$ cat src/rtl/det_1011_sched.sv
// One overlapping "1011" detector shared by NCH bit-stream channels through a round-robin arbiter.
// Optional per-channel saturating match counters are built when DET_1011_SCHED_CNT_EN is defined.
module det_1011_sched #(
  parameter  int NCH = 4,
  localparam int CW  = $clog2(NCH)
) (
  input  logic           clk,
  input  logic           rst_n,
  input  logic [NCH-1:0] req,
  input  logic [NCH-1:0] x,
  input  logic [NCH-1:0] clr,
  output logic [NCH-1:0] gnt,
  output logic           det_vld,
  output logic [CW-1:0]  det_ch,
  input  logic [CW-1:0]  rd_sel,
  output logic [7:0]     cnt_out
);

  typedef enum logic [2:0] {
    S0    = 3'd0,
    S1    = 3'd1,
    S10   = 3'd2,
    S101  = 3'd3,
    S1011 = 3'd4
  } state_e;

  function automatic state_e next_state(input state_e s, input logic b);
    state_e n;
    case (s)
      S0:      n = b ? S1    : S0;
      S1:      n = b ? S1    : S10;
      S10:     n = b ? S101  : S0;
      S101:    n = b ? S1011 : S10;
      S1011:   n = b ? S1    : S10;
      default: n = S0;
    endcase
    return n;
  endfunction

  state_e          ctx_q [NCH];
  state_e          ctx_d [NCH];
  logic [CW-1:0]   ptr_q, ptr_d;
  logic            det_vld_q, det_vld_d;
  logic [CW-1:0]   det_ch_q, det_ch_d;

  logic [NCH-1:0]  elig;
  logic            gnt_any;
  logic [CW-1:0]   gnt_idx;
  state_e          gnt_next;

  assign elig = req & ~clr;

  // Search begins just past the last granted channel so every requester waits at most NCH cycles.
  always_comb begin : p_arb
    logic [CW-1:0] idx;
    idx     = '0;
    gnt_any = 1'b0;
    gnt_idx = '0;
    gnt     = '0;
    for (int k = 1; k <= NCH; k++) begin
      idx = CW'((int'(ptr_q) + k) % NCH);
      if (!gnt_any && elig[idx]) begin
        gnt_any = 1'b1;
        gnt_idx = idx;
      end
    end
    if (gnt_any) gnt[gnt_idx] = 1'b1;
  end

  assign gnt_next = next_state(ctx_q[gnt_idx], x[gnt_idx]);

  always_comb begin
    for (int i = 0; i < NCH; i++) begin
      ctx_d[i] = ctx_q[i];
      if (clr[i])      ctx_d[i] = S0;
      else if (gnt[i]) ctx_d[i] = gnt_next;
    end
    ptr_d     = gnt_any ? gnt_idx : ptr_q;
    det_vld_d = gnt_any && (gnt_next == S1011);
    det_ch_d  = det_vld_d ? gnt_idx : det_ch_q;
  end

  always_ff @(posedge clk) begin
    if (!rst_n) begin
      for (int i = 0; i < NCH; i++) ctx_q[i] <= S0;
      ptr_q     <= CW'(NCH - 1);
      det_vld_q <= 1'b0;
      det_ch_q  <= '0;
    end else begin
      for (int i = 0; i < NCH; i++) ctx_q[i] <= ctx_d[i];
      ptr_q     <= ptr_d;
      det_vld_q <= det_vld_d;
      det_ch_q  <= det_ch_d;
    end
  end

  assign det_vld = det_vld_q;
  assign det_ch  = det_ch_q;

`ifdef DET_1011_SCHED_CNT_EN
  logic [7:0] cnt_q [NCH];
  logic [7:0] cnt_d [NCH];

  always_comb begin
    for (int i = 0; i < NCH; i++) begin
      cnt_d[i] = cnt_q[i];
      if (clr[i])
        cnt_d[i] = 8'd0;
      else if (det_vld_d && (gnt_idx == CW'(i)) && (cnt_q[i] != 8'hFF))
        cnt_d[i] = cnt_q[i] + 8'd1;
    end
  end

  always_ff @(posedge clk) begin
    if (!rst_n) begin
      for (int i = 0; i < NCH; i++) cnt_q[i] <= 8'd0;
    end else begin
      for (int i = 0; i < NCH; i++) cnt_q[i] <= cnt_d[i];
    end
  end

  // Selects beyond NCH-1 are possible when NCH is not a power of two.
  assign cnt_out = (int'(rd_sel) < NCH) ? cnt_q[rd_sel] : 8'd0;
`else
  logic unused_rd_sel;
  assign unused_rd_sel = ^rd_sel;
  assign cnt_out       = 8'd0;
`endif

endmodule

$ cat config.mk
export PLATFORM = ihp-sg13g2
export DESIGN_NAME = det_1011_sched
export DESIGN_NICKNAME = d
export VERILOG_FILES = /design/src/rtl/det_1011_sched.sv
export SDC_FILE = /design/constraint.sdc
export NUM_CORES = 1
export LEC_CHECK = 0
export BUFFER_PORTS_ARGS = -buffer_cell sg13g2_buf_2
export CORE_MARGIN = 30
export CORE_UTILIZATION = 45
export DETAILED_ROUTE_END_ITERATION = 10
export PLACE_DENSITY = 0.75
export SETUP_SLACK_MARGIN = 0.15
export SYNTH_ARGS = -nofsm -noshare
export SYNTH_HDL_FRONTEND = slang
export SYNTH_SLANG_ARGS = --single-unit
$ cat constraint.sdc
create_clock -name clk -period 1.9 [get_ports clk]
set_input_delay 0.57 -clock clk [delete_from_list [all_inputs] [get_ports clk]]
set_output_delay 0.57 -clock clk [all_outputs]
set_load 0.1 [all_outputs]
==> out/metrics.yaml, run 1 <==
routing:
  antenna_left: 0
  drt_iter0_drc: 112
  wire_per_inst_um: 26.8
  drt_pre_antenna_iters: 4
  vias_per_cell: 5.67
  via_count: 1163
  drc_errors: 0
  drt-total-wl_um: 5490
layout:
  final_common_cell: "buf_1"
  mostFrequentLayoutCells: "buf_1 (35), buf_2 (27), dfrbpq_1 (17), tiehi (17)"
  final_util: 0.730
  areaGrowthSynthToFinish_pct: 57.5
  diodes: 0
  drive_above_1_share: 0.307
  final_nets: 220
critical_path:
  path_class: "in -> reg"
  regToRegSetupSlack_ns: 0.13
  worstPathMaxFanout: 4
  startpoint_type: "input port"
  arrival_ns: 2.11
  critPathRequiredTime_ns: 1.98
  cp-end-kind: "flip-flop"
clock_tree:
  clkSinkCount: 17
  root_buffer: "buf_2"
  htree_levels: 2
  cts.reportedPaths.clkPinSlew_ns: 0.07
  tritoncts.num_buffers: 5
  clkLatencyLatePin_ns: 0.20
  tritoncts: "built"
  cts_max_path_buffers: 2
  hold_buffers: 0
sta:
  fmax_mhz: 491
  drv_fanout: 0
  setup_viol: 19
  hold_violations: 0
  slew_headroom: 0.905
  fin_ws_ns: -0.137
  slew_violations: 0
  min_period_ns: 2.04
  setup_tns_ns: -1.78
  worstMarginPinSlew_ns: 0.237
  fin_skew_ns: 0.0148
  rsz0062_at_grt: "yes"
  period_share: 1.07
synth:
  ys_types: 28
  seq_area_frac_synth: 0.428
  avgSynthCellArea_um2: 16.8
  syn_area_um2: 1950
  synthMuxAreaShare: 0.154
  synth_xor_area_frac: 0
  yosysTopAreaCellShare: 0.428
  ys_seq_elements: 17
  synth-simple-area-share: 0.220
  synthTopCellsByArea: "dfrbpq_1 (43%), mux4_1 (9.8%), mux2_1 (5.6%)"
  synth_cells: 116
  synth_compound_area_frac: 0.120
  synth_warnings: 1
  yosysTopAreaCell: "dfrbpq_1"
  synth_comb_area_leader: "simple AND/OR/NAND/NOR gates"
pwr:
  clkPwrFrac: 0.147
  p_per_area_nw_per_um2: 322
  intPower_mw: 0.720
  p_sw_frac: 0.269
  pwr-share-comb: 0.348
  max-vdd-ir-drop_mv: 1.99
  leakagePower_nw: 101
  seqPwrFrac: 0.505
  p_switching_mw: 0.265
place:
  gp_congestion: 0.517
  hpwl_um: 3820
  port_buffers: 20
global_routing:
  grt_pass1_vias: 1091
  grt_max_degree: 9
  use_metal3: 0.0630
  grt_pass1_wl_um: 7680
  grt_use_total: 0.0446
  globalRouteOverflowTotal: 0
  grt-busiest-layer: "Metal2"
  use_metal2: 0.123
  grt_antenna_before_repair: 0
  metal4_usage: 0
job:
  maxCapViolCount: 0
status:
  violations: "setup timing"
  status: "complete, but fails checks"
floorplan:
  fp.dieArea_um2: 15800
  io_pins: 31
  die_w_um: 126
  core_um2: 4190
  placementRows: 17
  initial_core_util: 0.464
  die_h_um: 126
  taps: 0
hold_path:
  min_path_type: "reg -> reg"
==> path summary, 6_finish.rpt <==
path	start	end	depth (start not counted)
worst min-delay path	ctx_q[2][0]$_SDFFCE_PP0P_	ctx_q[2][0]$_SDFFCE_PP0P_	2
worst min register to register	ctx_q[2][0]$_SDFFCE_PP0P_	ctx_q[2][0]$_SDFFCE_PP0P_	2
worst max register to register	ptr_q[0]$_SDFFE_PN1P_	ctx_q[1][1]$_SDFFCE_PP0P_	13
worst max-delay path	clr[2]	ctx_q[1][1]$_SDFFCE_PP0P_	14
==> power groups by stage <==
stage,clock network [mW],registers [mW],logic [mW]
after floorplan,0,0.504,0.184
final,0.145,0.497,0.343
after global routing,0.164,0.497,0.357
after global placement,0,0.505,0.267
after CTS,0.147,0.497,0.310
after detailed placement,0,0.505,0.273
==> timing repair <==
action	CTS	global route
endpoints found under the setup margin	19	19
setup buffers	13	5
gates resized for setup	24	11
pin swaps	14	9
==> cell usage after synthesis (all sizes together) <==
cell and instances:
a22oi 2, nor2b 3, nor4 1, tielo 1
o21ai 9, nand2 5, and2 8, inv 7
nand3b 4, nand2b 5, tiehi 1, and4 2
a21oi 8, a221oi 3, buf 11, mux4 5
a21o 1, nor3 2, dfrbpq 17, nand3 5
mux2 6, nor2 10
==> stage by stage <==
| step | std cells | setup slack, ns | hold WS (ns) | power [mW] | area [um2] |
|---|---|---|---|---|---|
| 2_1_floorplan | 139 | -0.312 | 0.273 | 0.687 | 2150 |
| 3_3_place_gp | 179 | -0.134 | 0.295 | 0.772 | 2610 |
| 3_5_place_dp | 179 | -0.192 | 0.290 | 0.779 | 2610 |
| 4_1_cts | 200 | -0.0957 | 0.310 | 0.954 | 2930 |
| 5_1_grt | 205 | -0.198 | 0.347 | 1.02 | 3060 |
| 6_report | 205 | -0.137 | 0.313 | 0.985 | 3060 |
==> logic make-up after synthesis <==
| kind of cell | after synthesis |
|---|---|
| simple gates | 45 |
| compound gates | 23 |
| buf+inv | 18 |
| flops | 17 |
| mux | 11 |
| other cells | 2 |
==> layout make-up <==
type	instances	area [um2]
clock buffers	5	45.4
clock inverters	3	16.3
fillers	170	1130
inverters	7	50.8
multi-input cells	79	1050
flip-flops and latches	17	833
tie cells	25	181
repair buffers	69	889
==> sequential cells by signal, indices dropped and copies added, names as in the netlist <==
signal / count
det_vld: 1
ptr_q: 2
det_ch: 2
ctx_q: 12
==> critical path, stage by stage <==
cell      delay (ns)
buf_16          0.06
nand2b_2        0.10
a221oi_1        0.16
a21o_2          0.12
nand2_2         0.09
buf_2           0.11
buf_8           0.08
buf_8           0.07
mux4_1          0.24
buf_2           0.12
nor2b_2         0.04
a221oi_1        0.13
buf_2           0.15
a21oi_2         0.07
==> metal layers <==
metal   vias up  routed length (um)
Metal1      573                   -
Metal3       61                2160
Metal2      529                2950
Metal4        0                 387
Metal5        -                   0
Note: power is estimated with default switching activity, not from simulation.
==> inputs of run 2 (changes only) <==
- ABC_AREA: unset -> 1
- CORE_ASPECT_RATIO: unset -> 0.8
- PLACE_DENSITY: 0.75 -> 0.74
- TNS_END_PERCENT: unset -> 50
==> run 2 against run 1 <==
Cell area increased by 15%. Sequential power is 12% higher. Maximum frequency down 6.0%. The run still ends with setup timing unresolved. Total power increased by 150%. Clock-buffer cell count unchanged. Final cell count is 45% higher. Critical endpoint unchanged. Sequential share of layout area down 3.6 points.
==> out/metrics.yaml, run 2 <==
routing:
  wl_metal3_um: 2690
  drc_errors: 0
  drt-total-wl_um: 6230
  dr_wl_metal4_um: 248
  drt_iter0_drc: 90
  antenna_left: 0
  wirelength_metal2_um: 3290
  vias_per_cell: 5.07
  via_count: 1506
  wire_per_inst_um: 21.0
  drt_pre_antenna_iters: 4
place:
  place_ws_ns: -0.357
  gp_congestion: 0.499
  port_buffers: 20
  dpl_cell_area_um2: 3030
  hpwl_um: 4380
sta:
  drv_fanout: 0
  slew_violations: 0
  setup_viol: 19
  rsz0062_at_grt: "yes"
  setup_tns_ns: -3.92
  min_period_ns: 2.17
  hold-worst-slack_ns: 0.296
  fin_ws_ns: -0.268
  fmax_mhz: 461
  slew_headroom: 0.912
  hold_violations: 0
  fin_skew_ns: 0.0104
  worstMarginPinSlew_ns: 0.221
  period_share: 1.14
pwr:
  max-vdd-ir-drop_mv: 8.35
  clkPwrFrac: 0.082
  p_switching_mw: 1.03
  seqPwrFrac: 0.229
  intPower_mw: 1.41
  p_sw_frac: 0.424
  leakagePower_nw: 103
  pwr-share-comb: 0.689
  p_per_area_nw_per_um2: 690
critical_path:
  path_class: "in -> reg"
  startpoint_type: "input port"
  critPathRequiredTime_ns: 1.97
  rr_worst_depth: 20
  regToRegSetupSlack_ns: -0.17
  worstPathMaxFanout: 6
  rr_startpoint: "ptr_q[0]$_SDFFE_PN1P_"
  arrival_ns: 2.24
  cp-end-kind: "flip-flop"
  reg2reg_to: "ctx_q[1][1]$_SDFFCE_PP0P_"
global_routing:
  grt_antenna_before_repair: 0
  grt_max_degree: 9
  grt_pass1_vias: 1465
  globalRouteOverflowTotal: 0
  grt_pass1_wl_um: 9220
  grt_use_total: 0.0476
clock_tree:
  clkSinkCount: 17
  hold_buffers: 0
  tritoncts: "built"
  htree_levels: 2
  root_buffer: "buf_4"
  cts_max_path_buffers: 2
  clkLatencyLatePin_ns: 0.20
  tritoncts.num_buffers: 5
  cts.reportedPaths.clkPinSlew_ns: 0.04
hold_path:
  min_to: "ctx_q[2][1]$_SDFFCE_PP0P_"
  min_path_cells: 2
  hold_start: "ctx_q[2][1]$_SDFFCE_PP0P_"
  min_path_type: "reg -> reg"
synth:
  synth_cells: 189
  synthTopCellsByArea: "dfrbpq_1 (37%), nand2_1 (17%), nand3_1 (12%)"
  synth_warnings: 1
  yosysTopAreaCell: "dfrbpq_1"
  ys_types: 24
  avgSynthCellArea_um2: 11.9
  synth_most_common_cell: "nand2_1"
  ys_seq_elements: 17
  synthFlopType: "dfrbpq_1"
  seq_area_frac_synth: 0.369
  yosysTopAreaCellShare: 0.369
  syn_area_um2: 2260
  synth_commonest_cells: "nand2_1 (54), nand3_1 (31), inv_1 (19)"
layout:
  final_util: 0.743
  final_nets: 312
  drive_above_1_share: 0.286
  largest_reg_flops: 12
  top_register: "ctx_q"
  fillers: 243
  mostFrequentLayoutCells: "buf_1 (53), nand2_1 (42), nand3_1 (31)"
  design_area_um2: 3540
  final_common_cell: "buf_1"
  areaGrowthSynthToFinish_pct: 56.7
  diodes: 0
status:
  status: "complete, but fails checks"
  violations: "setup timing"
floorplan:
  core_um2: 4760
  placementRows: 16
  io_pins: 31
  fp.dieArea_um2: 17200
  die_h_um: 123
  taps: 0
  initial_core_util: 0.474
  die_w_um: 139
job:
  maxCapViolCount: 0
-- run 2: cell types whose count changed after synthesis, sizes merged, moves of 4 or more --
cell	previous run	this run
nand3	5	31
mux2	6	0
nor2	10	19
a21oi	8	4
mux4	5	0
and2	8	0
inv	7	21
nand2	5	63
nand2b	5	1
-- run 2: power groups by stage --
stage	logic, mW	registers, mW	clock network, mW
floorplan	0.760	0.557	0
global placement	1.31	0.564	0
detailed placement	1.33	0.564	0
CTS	1.52	0.558	0.204
global route	1.79	0.562	0.218
finish	1.68	0.559	0.200
-- run 2: kinds of logic (layout without fill, tap and decap cells) --
| group | after synthesis | in the layout | share of synthesized area |
|---|---|---|---|
| buffers and inverters | 32 | 117 | 0.100 |
| and+or+nand+nor | 124 | 124 | 0.465 |
| other | 2 | 25 | 0.00643 |
| AOI/OAI and AO/OA | 13 | 13 | 0.0523 |
| DFF | 17 | 17 | 0.369 |
| xor gates and xnor gates | 1 | 1 | 0.00643 |
-- run 2: area by class of cell --
cell class,count,area [um2],area share
clock inverters,3,16.3,0.00462
clock buffers,5,72.6,0.0205
repair buffers,88,1000,0.284
tie cells,25,181,0.0513
inverters,21,171,0.0482
multi-input cells,138,1260,0.356
flip-flops and latches,17,833,0.236
-- run 2: worst max path at each step --
stage	from	to	slack (ns)	depth (start not counted)
2_1_floorplan	clr[1]	gnt[0]	-0.26	12
3_3_place_gp	clr[1]	gnt[1]	-0.34	10
3_5_place_dp	clr[1]	gnt[1]	-0.36	11
4_1_cts	clr[1]	gnt[3]	-0.21	11
5_1_grt	clr[1]	ctx_q[1][1]$_SDFFCE_PP0P_	-0.38	21
6_report	clr[1]	ctx_q[1][1]$_SDFFCE_PP0P_	-0.27	21
-- run 2: what timing repair did --
item / in CTS / in global routing
setup endpoints to repair: 19 / 19
gates resized for setup: 14 / 18
pin swaps: 16 / 19
setup buffers: 21 / 7
-- run 2: layer usage --
layer   track usage  part of all wire  vias to the layer above
Metal4            0             0.040                        0
Metal2        0.113              0.53                      663
Metal1            -                 -                      795
Metal5            0                 0                        -
Metal3       0.0805              0.43                       48
-- run 2: stage by stage --
step | std cells | power, mW
after floorplan | 212 | 1.32
after global placement | 261 | 1.87
after detailed placement | 261 | 1.89
after CTS | 290 | 2.28
after global routing | 297 | 2.57
final | 297 | 2.44
-- run 2: worst max-delay path, stage by stage --
cell      delay (ns)
buf_16          0.05
inv_8           0.02
nand3_1         0.05
nand3_1         0.16
nand2_2         0.09
nand3b_1        0.13
nand2_2         0.06
nand2_2         0.08
buf_2           0.11
nor2_2          0.12
buf_2           0.15
nand2_1         0.07
nand2_1         0.05
nor2_2          0.04
buf_2           0.08
buf_1           0.07
nor2b_1         0.09
nand2_2         0.07
nand2_2         0.07
nand2_1         0.06
nand2_1         0.03
